Note: the PDK is modified. The flow below ran on ASAP7 with modified .lib files, in which the cells' delays, pin capacitances and power were randomly rescaled. The results are therefore not those of the original ASAP7. The other PDK files (.lef, .gds, wire RC) are unchanged.

File: src/rtl/csel_sub32_pipe_if.sv
// Operand/result stream bundle for csel_sub32_pipe.
// Handshake: a beat moves on a rising edge only when valid && ready are both high;
// a producer holds valid and data steady until that edge, and ready never depends on valid.
interface csel_sub32_pipe_if;
    logic        in_valid;
    logic        in_ready;
    logic [31:0] a;
    logic [31:0] b;
    logic        out_valid;
    logic        out_ready;
    logic [31:0] diff;
    logic        borrow;
    logic        zero;

    modport master (
        output in_valid, a, b, out_ready,
        input  in_ready, out_valid, diff, borrow, zero
    );

    modport slave (
        input  in_valid, a, b, out_ready,
        output in_ready, out_valid, diff, borrow, zero
    );
endinterface

File: src/rtl/csel_sub32_pipe.sv
// Two-stage carry-select 32-bit unsigned subtractor (diff = a - b, borrow, zero).
// Optional build macro CSEL_SUB_SAT_EN: saturate diff to 0 whenever a borrow occurs.
module csel_sub32_pipe (
    input  logic               clk,
    input  logic               rst_n,
    csel_sub32_pipe_if.slave   bus
);

    logic        s1_valid;
    logic        s1_en;
    logic        s2_en;
    logic [15:0] s1_lo;
    logic [15:0] s1_up0;
    logic [15:0] s1_up1;
    logic        s1_c_lo;
    logic        s1_c0;
    logic        s1_c1;

    logic [16:0] lo_sum;
    logic [16:0] up0_sum;
    logic [16:0] up1_sum;

    logic [31:0] sel_diff;
    logic        sel_borrow;
    logic        sel_zero;

    logic        out_valid_q;
    logic [31:0] diff_q;
    logic        borrow_q;
    logic        zero_q;

    // Pipeline advances on an empty or draining slot; ready is a function of state only.
    assign s2_en        = !out_valid_q || bus.out_ready;
    assign s1_en        = !s1_valid || s2_en;
    assign bus.in_ready = s1_en;

    // a - b as a + ~b + 1; carry-out of 1 means no borrow.
    always_comb begin
        lo_sum  = {1'b0, bus.a[15:0]}  + {1'b0, ~bus.b[15:0]}  + 17'd1;
        up0_sum = {1'b0, bus.a[31:16]} + {1'b0, ~bus.b[31:16]};
        up1_sum = {1'b0, bus.a[31:16]} + {1'b0, ~bus.b[31:16]} + 17'd1;
    end

    always_ff @(posedge clk or negedge rst_n) begin
        if (!rst_n) begin
            s1_valid <= 1'b0;
            s1_lo    <= 16'd0;
            s1_up0   <= 16'd0;
            s1_up1   <= 16'd0;
            s1_c_lo  <= 1'b0;
            s1_c0    <= 1'b0;
            s1_c1    <= 1'b0;
        end else if (s1_en) begin
            s1_valid <= bus.in_valid;
            if (bus.in_valid) begin
                s1_lo   <= lo_sum[15:0];
                s1_c_lo <= lo_sum[16];
                s1_up0  <= up0_sum[15:0];
                s1_c0   <= up0_sum[16];
                s1_up1  <= up1_sum[15:0];
                s1_c1   <= up1_sum[16];
            end
        end
    end

    // Lower carry picks which precomputed upper half is the real one.
    always_comb begin
        sel_diff   = {s1_up0, s1_lo};
        sel_borrow = ~s1_c0;
        if (s1_c_lo) begin
            sel_diff   = {s1_up1, s1_lo};
            sel_borrow = ~s1_c1;
        end
`ifdef CSEL_SUB_SAT_EN
        if (sel_borrow) begin
            sel_diff = 32'd0;
        end
`endif
        sel_zero = (sel_diff == 32'd0);
    end

    always_ff @(posedge clk or negedge rst_n) begin
        if (!rst_n) begin
            out_valid_q <= 1'b0;
            diff_q      <= 32'd0;
            borrow_q    <= 1'b0;
            zero_q      <= 1'b0;
        end else if (s2_en) begin
            out_valid_q <= s1_valid;
            if (s1_valid) begin
                diff_q   <= sel_diff;
                borrow_q <= sel_borrow;
                zero_q   <= sel_zero;
            end
        end
    end

    assign bus.out_valid = out_valid_q;
    assign bus.diff      = diff_q;
    assign bus.borrow    = borrow_q;
    assign bus.zero      = zero_q;

endmodule
File: src/flat_wrapper.sv
// flat-port wrapper written by rule: the top's interface ports become plain ports
module csel_sub32_pipe_flat 
  (clk, rst_n, bus_in_valid, bus_a, bus_b, bus_out_ready, bus_in_ready, bus_out_valid, bus_diff, bus_borrow, bus_zero);
  csel_sub32_pipe_if bus_i ();
  input  logic clk;
  input  logic rst_n;
  input wire logic [$bits(bus_i.in_valid)-1:0] bus_in_valid;
  input wire logic [$bits(bus_i.a)-1:0] bus_a;
  input wire logic [$bits(bus_i.b)-1:0] bus_b;
  input wire logic [$bits(bus_i.out_ready)-1:0] bus_out_ready;
  output wire logic [$bits(bus_i.in_ready)-1:0] bus_in_ready;
  output wire logic [$bits(bus_i.out_valid)-1:0] bus_out_valid;
  output wire logic [$bits(bus_i.diff)-1:0] bus_diff;
  output wire logic [$bits(bus_i.borrow)-1:0] bus_borrow;
  output wire logic [$bits(bus_i.zero)-1:0] bus_zero;
  assign bus_i.in_valid = bus_in_valid;
  assign bus_i.a = bus_a;
  assign bus_i.b = bus_b;
  assign bus_i.out_ready = bus_out_ready;
  assign bus_in_ready = bus_i.in_ready;
  assign bus_out_valid = bus_i.out_valid;
  assign bus_diff = bus_i.diff;
  assign bus_borrow = bus_i.borrow;
  assign bus_zero = bus_i.zero;
  csel_sub32_pipe u_core (.clk(clk), .rst_n(rst_n), .bus(bus_i));
endmodule
File: config.mk
export PLATFORM = asap7
export DESIGN_NAME = csel_sub32_pipe_flat
export DESIGN_NICKNAME = d
export VERILOG_FILES = /design/src/rtl/csel_sub32_pipe_if.sv /design/src/rtl/csel_sub32_pipe.sv /design/src/flat_wrapper.sv
export SDC_FILE = /design/constraint.sdc
export NUM_CORES = 1
export LEC_CHECK = 0
export BC_NLDM_LIB_FILES = /design/modified/asap7sc7p5t_AO_RVT_FF_nldm_211120.lib /design/modified/asap7sc7p5t_INVBUF_RVT_FF_nldm_220122.lib /design/modified/asap7sc7p5t_OA_RVT_FF_nldm_211120.lib /design/modified/asap7sc7p5t_SIMPLE_RVT_FF_nldm_211120.lib /design/modified/asap7sc7p5t_SEQ_RVT_FF_nldm_220123.lib
export BUFFER_PORTS_ARGS = -buffer_cell BUFx2_ASAP7_75t_R
export CAP_MARGIN = 10
export CORE_ASPECT_RATIO = 1.5
export CORE_MARGIN = 1
export CORE_UTILIZATION = 35
export CORNER = BC
export CTS_CLUSTER_SIZE = 14
export DETAILED_ROUTE_END_ITERATION = 7
export PLACE_DENSITY_LB_ADDON = 0.08
export SLEW_MARGIN = 40
export SYNTH_ARGS = -nofsm -noshare
export SYNTH_HDL_FRONTEND = slang
export SYNTH_SLANG_ARGS = --single-unit
File: constraint.sdc
# times in ps, capacitances in fF
create_clock -name clk -period 690 [get_ports clk]
set_input_delay 138 -clock clk [delete_from_list [all_inputs] [get_ports clk]]
set_output_delay 138 -clock clk [all_outputs]
set_load 1 [all_outputs]
File: asap7_excerpts/config.mk
# Excerpt of asap7/config.mk
# A value set with ?= is a default, which the design's own settings replace.
export DONT_USE_CELLS          = *x1p*_ASAP7* *xp*_ASAP7*
export DONT_USE_CELLS          += SDF* ICG*
export IO_PLACER_H             ?= M4
export IO_PLACER_V             ?= M5
export PLACE_DENSITY ?= 0.60
export MIN_ROUTING_LAYER       ?= M2
export MIN_CLK_ROUTING_LAYER   ?= M4
export MAX_ROUTING_LAYER       ?= M7
File: asap7_excerpts/tech.lef
# Excerpt of asap7/lef/asap7_tech_1x_201209.lef
LAYER M2
  TYPE ROUTING ;
  DIRECTION HORIZONTAL ;
  WIDTH 0.018 ;
  PITCH 0.045 0.036 ;
END M2
LAYER M3
  TYPE ROUTING ;
  DIRECTION VERTICAL ;
  PITCH 0.036 ;
  WIDTH 0.018 ;
END M3
LAYER M4
  TYPE ROUTING ;
  DIRECTION HORIZONTAL ;
  PITCH 0.048 ;
  WIDTH 0.024 ;
END M4
LAYER M5
  TYPE ROUTING ;
  DIRECTION VERTICAL ;
  PITCH 0.048 ;
  WIDTH 0.024 ;
END M5
LAYER M6
  TYPE ROUTING ;
  DIRECTION HORIZONTAL ;
  PITCH 0.064 ;
  WIDTH 0.032 ;
END M6
LAYER M7
  TYPE ROUTING ;
  DIRECTION VERTICAL ;
  PITCH 0.064 ;
  WIDTH 0.032 ;
  TYPE ROUTING ;
  DIRECTION VERTICAL ;
END M7
# Excerpt of asap7/lef/asap7sc7p5t_28_R_1x_220121a.lef
SITE asap7sc7p5t
  CLASS CORE ;
  SIZE 0.054 BY 0.270 ;
END asap7sc7p5t
File: asap7_excerpts/setRC.tcl
# Excerpt of asap7/setRC.tcl
# kohm/um and fF/um, for estimates until the routed wires are extracted.
set_layer_rc -layer M2 -resistance 4.62311E-02 -capacitance 1.84542E-01
set_layer_rc -layer M3 -resistance 3.63251E-02 -capacitance 1.53955E-01
set_layer_rc -layer M4 -resistance 2.03083E-02 -capacitance 1.89434E-01
set_layer_rc -layer M5 -resistance 1.93005E-02 -capacitance 1.71593E-01
set_layer_rc -layer M6 -resistance 1.18619E-02 -capacitance 1.76146E-01
set_layer_rc -layer M7 -resistance 1.25311E-02 -capacitance 1.47030E-01
set_wire_rc -signal -resistance 3.23151E-02 -capacitance 1.73323E-01
set_wire_rc -clock -resistance 5.13971E-02 -capacitance 1.44549E-01
File: asap7_excerpts/modified/cells.lib
/* modified .lib: these are not the original PDK's values */
/* An excerpt, not the whole library; the values are the modified ones that the flow read. Cells:
   for some kinds of gate, the type with the most total area after synthesis (run 1). Some cells of
   the worst setup path after layout (run 1) are included. Delay tables are given for some arcs of
   that path, cut to the rows and columns near its slews and loads. Of an arc's conditions, only
   those that set its delay on the path are kept. The other tables are samples, cut to their first
   index points. All files have the units and conditions of the first. Other cells, attributes and
   tables are omitted. */
/* /design/modified/asap7sc7p5t_AO_RVT_FF_nldm_211120.lib (modified) */
library (asap7sc7p5t_AO_RVT_FF_nldm_211120) {
  delay_model : table_lookup;
  capacitive_load_unit (1,ff);
  leakage_power_unit : "1pW";
  time_unit : "1ps";
  voltage_unit : "1V";
  input_threshold_pct_fall : 50;
  input_threshold_pct_rise : 50;
  nom_voltage : 0.77;
  output_threshold_pct_fall : 50;
  output_threshold_pct_rise : 50;
  slew_lower_threshold_pct_fall : 10;
  slew_lower_threshold_pct_rise : 10;
  slew_upper_threshold_pct_fall : 90;
  slew_upper_threshold_pct_rise : 90;
  lu_table_template (delay_template_7x7_x1) {
    variable_1 : input_net_transition;
    variable_2 : total_output_net_capacitance;
  }
  cell (AO21x1_ASAP7_75t_R) {
    area : 0.08748;
    leakage_power () {
      value : 49.2091;
    }
    pin (Y) {
      direction : output;
      function : "(A1 * A2) + (B)";
    }
    pin (A1) {
      direction : input;
      capacitance : 0.539407;
      rise_capacitance : 0.539407;
      fall_capacitance : 0.532089;
    }
    pin (A2) {
      direction : input;
      capacitance : 0.551731;
      rise_capacitance : 0.551731;
      fall_capacitance : 0.551581;
    }
    pin (B) {
      direction : input;
      capacitance : 0.551983;
      rise_capacitance : 0.545332;
      fall_capacitance : 0.551983;
    }
  }
  cell (AO32x1_ASAP7_75t_R) {
    area : 0.11664;
    pin (Y) {
      direction : output;
      function : "(A1 * A2 * A3) + (B1 * B2)";
      timing () {
        related_pin : "B1";
        timing_sense : positive_unate;
        timing_type : combinational;
        when : "(A1 * A2 * !A3 * B2)";
        cell_fall (delay_template_7x7_x1) {
          index_1 ("10, 20");
          index_2 ("0.72, 1.44, 2.88");
          values ( \
            "34.7773, 38.717, 45.2696", \
            "39.7261, 43.6611, 50.2269" \
          );
        }
      }
    }
    pin (A1) {
      direction : input;
      capacitance : 0.483662;
      rise_capacitance : 0.479399;
      fall_capacitance : 0.483662;
    }
    pin (A2) {
      direction : input;
      capacitance : 0.408671;
      rise_capacitance : 0.408671;
      fall_capacitance : 0.405758;
    }
    pin (A3) {
      direction : input;
      capacitance : 0.45018;
      rise_capacitance : 0.45018;
      fall_capacitance : 0.447034;
    }
    pin (B1) {
      direction : input;
      capacitance : 0.422741;
      rise_capacitance : 0.422088;
      fall_capacitance : 0.422741;
    }
    pin (B2) {
      direction : input;
      capacitance : 0.385487;
      rise_capacitance : 0.385487;
      fall_capacitance : 0.381021;
    }
  }
}
/* /design/modified/asap7sc7p5t_INVBUF_RVT_FF_nldm_220122.lib (modified) */
library (asap7sc7p5t_INVBUF_RVT_FF_nldm_211120) {
  lu_table_template (delay_template_7x7_x1) {
    variable_1 : input_net_transition;
    variable_2 : total_output_net_capacitance;
  }
  cell (BUFx2_ASAP7_75t_R) {
    area : 0.0729;
    leakage_power () {
      value : 57.4059;
    }
    pin (Y) {
      direction : output;
      function : "A";
      timing () {
        related_pin : "A";
        timing_sense : positive_unate;
        timing_type : combinational;
        cell_fall (delay_template_7x7_x1) {
          index_1 ("5, 10");
          index_2 ("1.44, 2.88, 5.76");
          values ( \
            "14.0649, 16.3858, 20.3921", \
            "15.7847, 18.1074, 22.0829" \
          );
        }
      }
    }
    pin (A) {
      direction : input;
      capacitance : 0.54819;
      rise_capacitance : 0.54819;
      fall_capacitance : 0.547871;
    }
  }
  cell (INVx1_ASAP7_75t_R) {
    area : 0.04374;
    leakage_power () {
      value : 20.8744;
    }
    pin (Y) {
      direction : output;
      function : "!A";
      timing () {
        related_pin : "A";
        timing_sense : negative_unate;
        timing_type : combinational;
        cell_rise (delay_template_7x7_x1) {
          index_1 ("5, 10");
          index_2 ("1.44, 2.88, 5.76");
          values ( \
            "10.7294, 16.5173, 27.9332", \
            "13.2463, 19.0082, 30.4836" \
          );
        }
      }
    }
    pin (A) {
      direction : input;
      capacitance : 0.758925;
      rise_capacitance : 0.758883;
      fall_capacitance : 0.758925;
    }
  }
}
/* /design/modified/asap7sc7p5t_OA_RVT_FF_nldm_211120.lib (modified) */
library (asap7sc7p5t_OA_RVT_FF_nldm_211120) {
  lu_table_template (delay_template_7x7_x1) {
    variable_1 : input_net_transition;
    variable_2 : total_output_net_capacitance;
  }
  cell (OA21x2_ASAP7_75t_R) {
    area : 0.10206;
    leakage_power () {
      value : 71.0358;
    }
    pin (Y) {
      direction : output;
      function : "(A1 * B) + (A2 * B)";
      timing () {
        related_pin : "A1";
        timing_sense : positive_unate;
        timing_type : combinational;
        cell_rise (delay_template_7x7_x1) {
          index_1 ("5, 10");
          index_2 ("1.44, 2.88, 5.76");
          values ( \
            "17.2003, 19.9833, 24.7503", \
            "18.8075, 21.5912, 26.3545" \
          );
        }
      }
    }
    pin (A1) {
      direction : input;
      capacitance : 0.766763;
      rise_capacitance : 0.756549;
      fall_capacitance : 0.766763;
    }
    pin (A2) {
      direction : input;
      capacitance : 0.804128;
      rise_capacitance : 0.804128;
      fall_capacitance : 0.804042;
    }
    pin (B) {
      direction : input;
      capacitance : 0.789038;
      rise_capacitance : 0.789038;
      fall_capacitance : 0.780272;
    }
  }
}
/* /design/modified/asap7sc7p5t_SIMPLE_RVT_FF_nldm_211120.lib (modified) */
library (asap7sc7p5t_SIMPLE_RVT_FF_nldm_250407) {
  lu_table_template (delay_template_7x7) {
    variable_1 : input_net_transition;
    variable_2 : total_output_net_capacitance;
  }
  power_lut_template (power_template_7x7) {
    variable_1 : input_transition_time;
    variable_2 : total_output_net_capacitance;
  }
  cell (AND2x2_ASAP7_75t_R) {
    area : 0.08748;
    cell_leakage_power : 56.6615;
    leakage_power () {
      value : 56.6615;
    }
    pin (Y) {
      direction : output;
      function : "(A * B)";
    }
    pin (A) {
      direction : input;
      capacitance : 0.610769;
      rise_capacitance : 0.610769;
      fall_capacitance : 0.598575;
    }
    pin (B) {
      direction : input;
      capacitance : 0.623172;
      rise_capacitance : 0.62223;
      fall_capacitance : 0.623172;
    }
  }
  cell (AND3x2_ASAP7_75t_R) {
    area : 0.10206;
    pin (Y) {
      direction : output;
      function : "(A * B * C)";
      timing () {
        related_pin : "C";
        timing_sense : positive_unate;
        timing_type : combinational;
        cell_rise (delay_template_7x7) {
          index_1 ("10, 20, 40, 80");
          index_2 ("2.88, 5.76, 11.52");
          values ( \
            "30.36, 36.3885, 46.8265", \
            "31.9461, 37.9643, 48.4036", \
            "34.5116, 40.6354, 51.1711", \
            "38.4804, 44.6846, 55.3374" \
          );
        }
      }
    }
    pin (A) {
      direction : input;
      capacitance : 0.706456;
      rise_capacitance : 0.705526;
      fall_capacitance : 0.706456;
    }
    pin (B) {
      direction : input;
      capacitance : 0.661322;
      rise_capacitance : 0.661322;
      fall_capacitance : 0.649458;
    }
    pin (C) {
      direction : input;
      capacitance : 0.697159;
      rise_capacitance : 0.697159;
      fall_capacitance : 0.68437;
    }
  }
  cell (MAJx2_ASAP7_75t_R) {
    area : 0.13122;
    cell_leakage_power : 99.2873;
    leakage_power () {
      value : 99.2873;
    }
    pin (Y) {
      direction : output;
      function : "(A * B) + (A * C) + (B * C)";
      timing () {
        related_pin : "C";
        timing_sense : positive_unate;
        timing_type : combinational;
        when : "(!A * B)";
        cell_fall (delay_template_7x7) {
          index_1 ("10, 20, 40");
          index_2 ("1.44, 2.88, 5.76");
          values ( \
            "24.1659, 27.1156, 31.9898", \
            "26.9991, 29.9425, 34.8194", \
            "31.5695, 34.5913, 39.556" \
          );
        }
      }
    }
    pin (A) {
      direction : input;
      capacitance : 0.719497;
      rise_capacitance : 0.719497;
      fall_capacitance : 0.719163;
    }
    pin (B) {
      direction : input;
      capacitance : 1.36326;
      rise_capacitance : 1.35122;
      fall_capacitance : 1.36326;
    }
    pin (C) {
      direction : input;
      capacitance : 1.174;
      rise_capacitance : 1.17122;
      fall_capacitance : 1.174;
    }
  }
  cell (NAND2x1_ASAP7_75t_R) {
    area : 0.08748;
    cell_leakage_power : 39.4323;
    leakage_power () {
      value : 39.4323;
    }
    pin (Y) {
      direction : output;
      function : "(!A) + (!B)";
      timing () {
        related_pin : "A";
        timing_sense : negative_unate;
        timing_type : combinational;
        cell_rise (delay_template_7x7) {
          index_1 ("5, 10");
          index_2 ("0.72, 1.44");
          values ( \
            "8.14269, 10.2451", \
            "9.86368, 11.9786" \
          );
        }
      }
      internal_power () {
        related_pin : "B";
        rise_power (power_template_7x7) {
          index_1 ("5, 10, 20");
          index_2 ("0.72, 1.44, 2.88");
          values ( \
            "0.414387, 0.453059, 0.488443", \
            "0.377946, 0.411498, 0.450523", \
            "0.365062, 0.385134, 0.412062" \
          );
        }
      }
    }
    pin (A) {
      direction : input;
      capacitance : 0.992662;
      rise_capacitance : 0.992662;
      fall_capacitance : 0.961685;
    }
    pin (B) {
      direction : input;
      capacitance : 0.994106;
      rise_capacitance : 0.992625;
      fall_capacitance : 0.994106;
    }
  }
  cell (NOR2x1_ASAP7_75t_R) {
    area : 0.08748;
    cell_leakage_power : 30.2761;
    leakage_power () {
      value : 30.2761;
    }
    pin (Y) {
      direction : output;
      function : "(!A * !B)";
      timing () {
        related_pin : "A";
        timing_sense : negative_unate;
        timing_type : combinational;
        cell_rise (delay_template_7x7) {
          index_1 ("5, 10");
          index_2 ("0.72, 1.44");
          values ( \
            "13.1111, 16.7614", \
            "15.4661, 19.2329" \
          );
        }
      }
    }
    pin (A) {
      direction : input;
      capacitance : 1.04586;
      rise_capacitance : 1.01064;
      fall_capacitance : 1.04586;
    }
    pin (B) {
      direction : input;
      capacitance : 1.06002;
      rise_capacitance : 1.06002;
      fall_capacitance : 1.05814;
    }
  }
  cell (OR2x2_ASAP7_75t_R) {
    area : 0.08748;
    cell_leakage_power : 58.7395;
    leakage_power () {
      value : 58.7395;
    }
    pin (Y) {
      direction : output;
      function : "(A) + (B)";
      timing () {
        related_pin : "A";
        timing_sense : positive_unate;
        timing_type : combinational;
        cell_rise (delay_template_7x7) {
          index_1 ("20, 40, 80");
          index_2 ("1.44, 2.88");
          values ( \
            "20.8523, 23.4599", \
            "25.5836, 28.2427", \
            "31.8988, 34.6995" \
          );
        }
      }
    }
    pin (A) {
      direction : input;
      capacitance : 0.459295;
      rise_capacitance : 0.449209;
      fall_capacitance : 0.459295;
    }
    pin (B) {
      direction : input;
      capacitance : 0.457634;
      rise_capacitance : 0.457634;
      fall_capacitance : 0.457177;
    }
  }
  cell (TIEHIx1_ASAP7_75t_R) {
    area : 0.04374;
    cell_leakage_power : 0.328641;
    leakage_power () {
      value : 0.328641;
    }
    pin (H) {
      direction : output;
      function : "1";
    }
  }
  cell (XNOR2x2_ASAP7_75t_R) {
    area : 0.16038;
    cell_leakage_power : 67.9206;
    leakage_power () {
      value : 67.9206;
    }
    pin (Y) {
      direction : output;
      function : "(A * B) + (!A * !B)";
      internal_power () {
        related_pin : "B";
        rise_power (power_template_7x7) {
          index_1 ("5, 10");
          index_2 ("1.44, 2.88, 5.76");
          values ( \
            "2.01158, 2.04332, 2.07026", \
            "1.99236, 2.02221, 2.0508" \
          );
        }
      }
    }
    pin (A) {
      direction : input;
      capacitance : 0.952371;
      rise_capacitance : 0.94673;
      fall_capacitance : 0.952371;
    }
    pin (B) {
      direction : input;
      capacitance : 0.892619;
      rise_capacitance : 0.892619;
      fall_capacitance : 0.808031;
    }
  }
  cell (XOR2x2_ASAP7_75t_R) {
    area : 0.16038;
    pin (Y) {
      direction : output;
      function : "(A * !B) + (!A * B)";
      timing () {
        related_pin : "B";
        timing_sense : non_unate;
        timing_type : combinational;
        cell_rise (delay_template_7x7) {
          index_1 ("10, 20, 40");
          index_2 ("1.44, 2.88, 5.76, 11.52");
          values ( \
            "47.2293, 52.1131, 60.4256, 75.3759", \
            "52.7353, 57.6148, 65.9316, 80.8735", \
            "60.9728, 65.8306, 74.1366, 89.0879" \
          );
        }
      }
    }
    pin (A) {
      direction : input;
      capacitance : 0.876327;
      rise_capacitance : 0.808473;
      fall_capacitance : 0.876327;
    }
    pin (B) {
      direction : input;
      capacitance : 0.951931;
      rise_capacitance : 0.951931;
      fall_capacitance : 0.946176;
    }
  }
}
/* /design/modified/asap7sc7p5t_SEQ_RVT_FF_nldm_220123.lib (modified) */
library (asap7sc7p5t_SEQ_RVT_FF_nldm_220123) {
  lu_table_template (delay_template_7x7) {
    variable_1 : input_net_transition;
    variable_2 : total_output_net_capacitance;
  }
  power_lut_template (passive_power_template_7x1) {
    variable_1 : input_transition_time;
  }
  cell (DFFASRHQNx1_ASAP7_75t_R) {
    area : 0.37908;
    leakage_power () {
      value : 76.2684;
    }
    pin (QN) {
      direction : output;
      function : "IQN";
      timing () {
        related_pin : "CLK";
        timing_sense : non_unate;
        timing_type : rising_edge;
        cell_rise (delay_template_7x7) {
          index_1 ("5, 10, 20");
          index_2 ("0.72, 1.44, 2.88");
          values ( \
            "57.6325, 63.1422, 72.2364", \
            "59.996, 65.5216, 74.6201", \
            "64.2202, 69.7464, 78.8441" \
          );
        }
      }
    }
    pin (CLK) {
      direction : input;
      capacitance : 0.493089;
      rise_capacitance : 0.493089;
      fall_capacitance : 0.492899;
      internal_power () {
        when : "(!D * !RESETN * !SETN * !QN)";
        rise_power (passive_power_template_7x1) {
          index_1 ("5, 10, 20");
          values ( \
            "0.35457, 0.34944, 0.34447" \
          );
        }
      }
    }
    pin (D) {
      direction : input;
      capacitance : 0.61096;
      rise_capacitance : 0.61096;
      fall_capacitance : 0.608101;
    }
    pin (RESETN) {
      direction : input;
      capacitance : 0.786851;
      rise_capacitance : 0.786851;
      fall_capacitance : 0.784297;
    }
    pin (SETN) {
      direction : input;
      capacitance : 1.14117;
      rise_capacitance : 1.13887;
      fall_capacitance : 1.14117;
    }
    ff (IQN,IQNN) {
      clear : "!SETN";
      clocked_on : "CLK";
      next_state : "!D";
      preset : "!RESETN";
    }
  }
}
The following results are with the modified .lib, not the original.
## After elaboration in Yosys (flattened, before gate mapping)

Index checks and enable logic that the tools add are counted.

| operators by class | value |
|---|---|
| add/sub/neg operators | 4 |
| muxes and demuxes | 2 |
| bitwise logic cells | 4 |
| reductions and logical operators | 7 |

Operators by type and width:

| operator | count |
|---|---|
| 16-bit by 16-bit adder with 17-bit output | 2 |
| 17-bit by 1-bit adder with 17-bit output, second input constant | 2 |
| 32-bit logical NOT | 1 |
| 32-bit 2-to-1 mux | 1 |
| 16-bit NOT | 2 |
| 2-bit AND reduction | 2 |
| 1-bit logical NOT | 2 |
| 1-bit logical OR | 2 |
| 1-bit NOT | 2 |
| 1-bit 2-to-1 mux | 1 |

| word-level totals | value |
|---|---|
| register bits after elaboration | 87 |
| bits of input ports | 68 |
| output and inout port bits | 36 |
| word-level logic and storage cells | 28 |

## Longest topological paths before layout

Gate-level depths: netlist (run 1).

| logic depth | value |
|---|---|
| depth in word-level cells | 4 |
| gate-level depth with buffers | 13 |
| gate-level depth less buffers | 13 |

## Worst setup path before layout (run 1)

No wires, ideal clock.

| timing | value |
|---|---|
| kind | input -> register |
| from | input bus_a[16] |
| to | register u_core.s1_up1[15] |
| library setup time | 23.4 ps |
| arrival | 513.0 ps |
| required time | 666.6 ps |
| setup slack | 153.6 ps |
| stages on the path | 12 |
| path buffers | 0 |
| cell sequence | INVx1 -> OR2x2 -> FAx1 -> MAJx2 -> MAJx2 -> AO32x1 -> AO221x1 -> XOR2x2 -> AND5x2 -> AND3x2 -> XOR2x1 -> AO21x2 |

| between the ends | value |
|---|---|
| cells in the longest elaborated chain, start to end | 2 |

Ends and longest elaborated chain:

| item | line | RTL |
|---|---|---|
| start: declaration | flat_wrapper.sv:8 | `input wire logic [$bits(bus_i.a)-1:0] bus_a;` |
| 16-bit by 16-bit adder with 17-bit output | csel_sub32_pipe.sv:41 | `up1_sum = {1'b0, bus.a[31:16]} + {1'b0, ~bus.b[31:16]} + 17'd1;` |
| 17-bit by 1-bit adder with 17-bit output | csel_sub32_pipe.sv:41 |  |
| end signal: assignment | csel_sub32_pipe.sv:60 | `s1_up1 <= up1_sum[15:0];` |
| end: declaration | csel_sub32_pipe.sv:14 | `logic [15:0] s1_up1;` |

Every way passes these cells.
A chain may end at the register's enable or synchronous reset.

## Worst setup path after layout (run 1)

Ends and elaborated chain as after synthesis.

## Cells and area after synthesis (run 1), for the excerpt's cell types

Instances and area:

| cell | count | area (um2) |
|---|---|---|
| DFFASRHQNx1 | 87 | 32.980 |
| NAND2x1 | 71 | 6.211 |
| XNOR2x2 | 36 | 5.774 |
| AO21x1 | 62 | 5.424 |
| OA21x2 | 46 | 4.695 |
| INVx1 | 97 | 4.243 |
| AND2x2 | 34 | 2.974 |
| XOR2x2 | 18 | 2.887 |
| NOR2x1 | 26 | 2.274 |
| MAJx2 | 17 | 2.231 |
| BUFx2 | 24 | 1.750 |
| OR2x2 | 14 | 1.225 |
| AO32x1 | 4 | 0.467 |
| AND3x2 | 1 | 0.102 |
| TIEHIx1 | 1 | 0.044 |
| types not in the excerpt (28) | 141 | 18.808 |
| all cells | 679 | 92.087 |

## Worst setup path after layout (run 1), arc by arc

Loads are pin plus wire capacitance. Wire resistance can move a delay away from a plain table lookup.

| start of the path | value |
|---|---|
| kind | input -> register |
| input arrival | 138.0 ps |

Arcs:

| cell | arc | transitions | input wire delay (ps) | input transition (ps) | fanout | load (fF) | arc delay (ps) |
|---|---|---|---|---|---|---|---|
| BUFx2 | A to Y | fall to fall | 0.0 | 0.1 | 2 | 1.81 | 12.9 |
| INVx1 | A to Y | fall to rise | 0.1 | 8.4 | 3 | 2.74 | 17.6 |
| OR2x2 | A to Y | rise to rise | 0.1 | 28.4 | 1 | 1.88 | 23.6 |
| FAx1 | CI to CON | rise to fall | 0.1 | 10.7 | 2 | 2.34 | 22.5 |
| MAJx2 | C to Y | fall to fall | 0.2 | 37.0 | 1 | 1.35 | 30.7 |
| MAJx2 | C to Y | fall to fall | 0.1 | 10.0 | 4 | 3.28 | 27.6 |
| AO32x1 | B1 to Y | fall to fall | 0.4 | 16.1 | 1 | 0.69 | 37.6 |
| AO221x1 | B2 to Y | fall to fall | 0.1 | 14.5 | 1 | 1.06 | 37.3 |
| XOR2x2 | B to Y | fall to rise | 0.1 | 16.7 | 4 | 3.81 | 58.3 |
| AND5x2 | C to Y | rise to rise | 0.5 | 30.3 | 4 | 4.03 | 44.4 |
| AND3x2 | C to Y | rise to rise | 0.5 | 24.8 | 3 | 3.14 | 33.0 |
| XOR2x1 | B to Y | rise to rise | 0.2 | 20.3 | 1 | 0.64 | 30.7 |
| AO21x2 | A2 to Y | rise to rise | 0.0 | 23.5 | 1 | 0.76 | 29.8 |

| at the end point | value |
|---|---|
| arrival | 546.5 ps |
| required time | 720.2 ps |
| setup slack | 173.7 ps |

The following results are with the modified .lib, not the original.
==> run metrics, run 1 <==
outcome finished, final reports clean; clk slew on worst S/H paths 20 ps; share of cells above drive strength 1 40.0%; syn_area_per_cell 0.136 um2; ys async rst share 100%; Wirelength per Cell 1.81 um; RSZ-0062 raised after global routing no; Synth warnings 1; Int Power 0.561 mW; Detailed Place HPWL 1.48 mm; count leader, synth INVx1; P per Cell Area 7280 nW/um2; clock tree buffer depth 2; Primary FF master, synth DFFASRHQNx1; DP Worst Slack 119 ps; Area Growth Syn to Fin 18.1%; MaxCap Viol Count 0; Hold Slack 63.1 ps; Crit. End Element flip-flop; CP Cell Sequence BUFx2, INVx1, OR2x2, FAx1, MAJx2, MAJx2, AO32x1, AO221x1, XOR2x2, AND5x2, AND3x2, XOR2x1, AO21x2; DRC Markers 0; first-pass GRT wire length 2.97 mm; Logic pwr share 39.5%; Peak VDD IR 2.56 mV; largest net degree at the start of global routing 50; multi-input logic area 53.1 um2; site row count 73; CTS tree done; Reg area 33.0 um2; synth top area cells DFFASRHQNx1, NAND2x1, XNOR2x2, AO21x1, OA21x2; Vias 6,264; total power 0.792 mW; width of the die 15.2 um; # hold bufs at CTS 0; Net count, final 929; Distinct cells, synth 43; Die Y-Extent 21.9 um; I/O Buffers 103; post-CTS resize count 0; Switch Pwr 0.230 mW; Iteration-0 DRC Markers 117; Worst setup SP type primary input; drt total wl 1.83 mm; num ports 104; antenna viol nets, final 0; CP max-delay cell XOR2x2; FILL cells 1,365; #FFs+latches synth 87; clock latency at the later pin of the worst-skew pair 51 ps; placer congestion estimate 0.524; final max-slew violation count 0; Synth area leader DFFASRHQNx1; Num CTS Buffers 9; switching share of power 29.1%; Initial Utilization 35.5%; DR pass1 iterations 5; Vias per Instance 6.20; H-Tree Depth 3; CTS root buffer BUFx4; Reg power frac 35.5%; synthesized instance count 679; sequential share of the synthesized area 35.8%; Post-CTS Setup Bufs 0; Setup Skew 2.99 ps; final setup fails 0; Slew @ Worst Pin 159 ps; Hold Path Cell Cnt 1; GRT overflow 0; CORE AREA 260 um2; Lkg Pwr 32.0 nW; Fin. Hold Viols 0; Synth Cell Area 92.1 um2; most frequent CP cell MAJx2; slowest stage delay, CP 58 ps; Worst EP required 720 ps; Hold Crit Class reg2reg; arrival time at the worst endpoint 546 ps; clock share of power 24.9%; clock sink count 87; fin crit period 516 ps; period utilization 74.8%; vias in the first global route 6,070; Slew headroom 50.2%; FMAX 1940 MHz; Worst Path Max Fanout 4; die area 333 um2; worst r2r path cells 7; final setup margin 174 ps; synth cell count leaders INVx1, DFFASRHQNx1, NAND2x1; Synth top area share 35.8%; Ant. Diodes 0; CP Class in2reg; Total Neg Setup Slack 0 ps; Tot GR Track Use 6.87%
==> routing by layer <==
layer | part of all wire (%) | GRT usage [%] | up-vias | routed length (um)
M1 | - | - | 2528 | -
M2 | 40 | 15.2 | 3445 | 727
M3 | 51 | 14.4 | 240 | 934
M4 | 6.0 | 1.79 | 51 | 110
M5 | 3.0 | 2.09 | 0 | 55
M6 | 0 | 0 | 0 | 0
M7 | 0 | 0 | - | 0
==> cells in the final DEF, fill, tap and decap left out, drive strengths merged, types with 3 or more instances in the layout <==
master     instances
MAJ               17
AND2              36
AOI21             13
NAND2             71
XOR2              20
OA211             29
AO31               5
OAI21              7
BUF              122
INV              100
AND4               5
AOI211             3
OR2               14
AO32               4
AO221              5
TIEHI             87
DFFASRHQN         87
AO22               3
NOR2              26
AND3              15
OA21              46
OR3               11
AOI221             3
AND5              10
OA22               3
AO21              64
OA31               4
XNOR2             45
==> critical path: cells and delay by family <==
family                     cells  cell delay, ps
buffers and inverters          2              30
and+or+nand+nor                3             101
xor gates and xnor gates       2              89
adders and majority gates      3              81
AOI/OAI and AO/OA              3             105
==> cell families after synthesis <==
| logic type | synth area share, % |
|---|---|
| other | 0.0475 |
| and+or+nand+nor | 19.4 |
| adders and majority gates | 2.87 |
| buffers and inverters | 6.63 |
| AOI/OAI and AO/OA | 23.7 |
| xor gates and xnor gates | 11.5 |
| DFF | 35.8 |
==> layout make-up <==
| class | instances | share of cell area [%] |
|---|---|---|
| repair buffers | 107 | 7.23 |
| inverters | 99 | 4.01 |
| flip-flops and latches | 87 | 30.3 |
| clock buffers | 15 | 2.16 |
| multi-input cells | 468 | 48.8 |
| clock inverters | 1 | 0.0536 |
| well taps | 146 | 3.92 |
| tie cells | 87 | 3.50 |
==> flip-flops by register name, summed over array words and instances, names as in the netlist <==
name,count
u_core.s1_c_lo,1
u_core.bus.borrow,1
u_core.bus.zero,1
u_core.bus.diff,32
u_core.s1_up0,16
u_core.bus.out_valid,1
u_core.s1_up1,16
u_core.s1_lo,16
u_core.s1_valid,1
u_core.s1_c0,1
u_core.s1_c1,1
==> power by group through the flow <==
| stage | clock network, mW | registers (mW) | logic [mW] |
|---|---|---|---|
| finish | 0.197 | 0.281 | 0.313 |
| global route | 0.204 | 0.284 | 0.329 |
| CTS | 0.199 | 0.282 | 0.316 |
| detailed placement | 0 | 0.287 | 0.316 |
| global placement | 0 | 0.287 | 0.314 |
| floorplan | 0 | 0.281 | 0.246 |
==> through the flow <==
stage / utilization (%) / area, um2 / cells
floorplan: - / 95.8 / 765
global placement: 40.9 / 106 / 994
detailed placement: 40.9 / 106 / 994
CTS: 41.9 / 109 / 1010
global route: 41.9 / 109 / 1010
finish: 41.9 / 109 / 1010
==> final timing paths <==
kind	slack [ps]	startpoint	end
min reg2reg	63	u_core.s1_c1	u_core.s1_c1
max in group asynchronous	481	rst_n	u_core.s1_lo[12]
min in group asynchronous	89	rst_n	u_core.bus.diff[18]
max	174	bus_a[16]	u_core.s1_up1[15]
min	63	u_core.s1_c1	u_core.s1_c1
max reg2reg	315	u_core.s1_c_lo	u_core.bus.zero
Note: power is estimated with default switching activity, not from simulation.
==> run 2: changes to the inputs <==
==> constraint.sdc (replaced) <==
# times in ps, capacitances in fF
create_clock -name clk -period 500 [get_ports clk]
set_input_delay 100 -clock clk [delete_from_list [all_inputs] [get_ports clk]]
set_output_delay 100 -clock clk [all_outputs]
set_load 1 [all_outputs]
The following results are with the modified .lib, not the original.
==> run 2 against run 1 <==
Net effect: clock power up 16%; combinational power up 46%; non-clock buffer count up 31; worst hold slack worse by 15 ps; power up 35%; final cell count up 3.1%; via count up 2.1%; sequential power up 37%; sequential share of layout area down 0.61 points; flip-flop and latch count unchanged; first-iteration DRC count down 3.4%; critical endpoint unchanged; largest cell class unchanged.
==> run metrics, run 2 (synthesis gave the netlist of run 1 again) <==
outcome finished, final reports clean; FILL cells 1,401; width of the die 15.2 um; Net count, final 960; Tot GR Track Use 7.02%; placed insts 1,025; clock sink count 87; FMAX 2220 MHz; Total Neg Setup Slack 0 ps; drt total wl 1.86 mm; Detailed Place HPWL 1.51 mm; Iteration-0 DRC Markers 113; arrival time at the worst endpoint 482 ps; antenna viol nets, final 0; Vias per Instance 6.14; CTS root buffer BUFx4; wire length on M4 129 um; Area Growth Syn to Fin 20.5%; share of cells above drive strength 1 42.0%; multi-input logic area 53.0 um2; P per Cell Area 9650 nW/um2; Fin. Hold Viols 0; post-CTS resize count 0; CORE AREA 260 um2; Reg power frac 36.1%; Initial Utilization 35.5%; Area after DPL 109 um2; clock latency at the later pin of the worst-skew pair 52 ps; first-pass GRT wire length 3.04 mm; Wirelength per Cell 1.79 um; R2R setup slack 160 ps; Logic pwr share 42.6%; DR pass1 iterations 3; period utilization 90.0%; vias in the first global route 6,286; M3 wire length 955 um; I/O Buffers 103; Num CTS Buffers 9; RSZ-0062 raised after global routing no; switching share of power 30.1%; max reg flops 32; Reg area 33.0 um2; DRC Markers 0; Worst EP required 532 ps; Finished Cell Area 111 um2; Lkg Pwr 33.1 nW; Hold Crit Class in2reg; final setup fails 0; Slew @ Worst Pin 171 ps; clock share of power 21.3%; Worst setup SP type primary input; clock tree buffer depth 2; num ports 104; CTS tree done; Slew headroom 46.6%; commonest non-fill, non-tap cell in the layout BUFx2; fin crit period 450 ps; placer congestion estimate 0.534; Crit. End Element flip-flop; Switch Pwr 0.322 mW; Worst Path Max Fanout 4; final max-slew violation count 0; H-Tree Depth 3; most frequent cells in the layout BUFx2, INVx1, DFFASRHQNx1, TIEHIx1, NAND2x1; MaxCap Viol Count 0; die area 333 um2; total power 1.07 mW; site row count 73; highest routed layer M5; Post-CTS Setup Bufs 0; Vias 6,395; Int Power 0.748 mW; WL M2 720 um; filler-free cell count of the finished design 1,041; Peak VDD IR 2.54 mV; Ant. Diodes 0; clk slew on worst S/H paths 21 ps; GRT overflow 0; CP Class in2reg; largest net degree at the start of global routing 49; Die Y-Extent 21.9 um; Setup Skew 2.99 ps; # hold bufs at CTS 0
[run 2: power groups by stage]
stage	Combinational [mW]	Sequential, mW	Clock, mW
floorplan	0.339	0.388	0
global placement	0.457	0.394	0
detailed placement	0.459	0.395	0
CTS	0.460	0.387	0.231
global route	0.479	0.390	0.239
finish	0.456	0.386	0.228
[run 2: layer usage]
layer  vias to the layer above  GRT usage (%)
M2                        3514           15.0
M6                           0              0
M1                        2587              -
M3                         247           14.9
M4                          47           2.22
M7                           -              0
M5                           0           1.97
[run 2: cell type report]
| cell class | instances | share of cell area (%) |
|---|---|---|
| multi-input combinational | 468 | 47.8 |
| sequential | 87 | 29.7 |
| timing repair buffer | 138 | 9.52 |
| inverter | 99 | 3.93 |
| tap | 146 | 3.84 |
| tie | 87 | 3.43 |
| clock buffer | 13 | 1.62 |
| clock inverter | 3 | 0.184 |
[run 2: path summary, 6_finish.rpt]
kind | startpoint | endpoint | depth (start not counted)
min in group asynchronous | rst_n | u_core.bus.diff[25] | 1
max in group asynchronous | rst_n | u_core.bus.diff[8] | 2
hold reg to reg | u_core.s1_c1 | u_core.s1_c1 | 1
hold / removal | bus_out_ready | u_core.bus.out_valid | 2
setup / recovery | bus_a[16] | u_core.s1_up1[15] | 13
setup reg to reg | u_core.s1_valid | u_core.s1_lo[11] | 4
[run 2: per-stage QoR]
step | setup slack (ps) | utilization, % | hold slack (ps)
global placement | 0.983 | 42.0 | 62.3
floorplan | 1.63 | - | 59.9
global route | 37.8 | 42.7 | 44.5
finish | 49.9 | 42.7 | 48.5
detailed placement | -6.78 | 42.0 | 63.5
CTS | 51.3 | 42.7 | 45.7
[run 2: critical path, stage by stage]
cell and delay (ps):
BUFx2 13, INVx1 11, OR2x2 20, FAx1 22, MAJx2 30, MAJx2 27
AO32x1 38, AO221x1 37, XOR2x2 53, AND5x2 38, AND3x2 30, XOR2x1 30
AO21x2 30
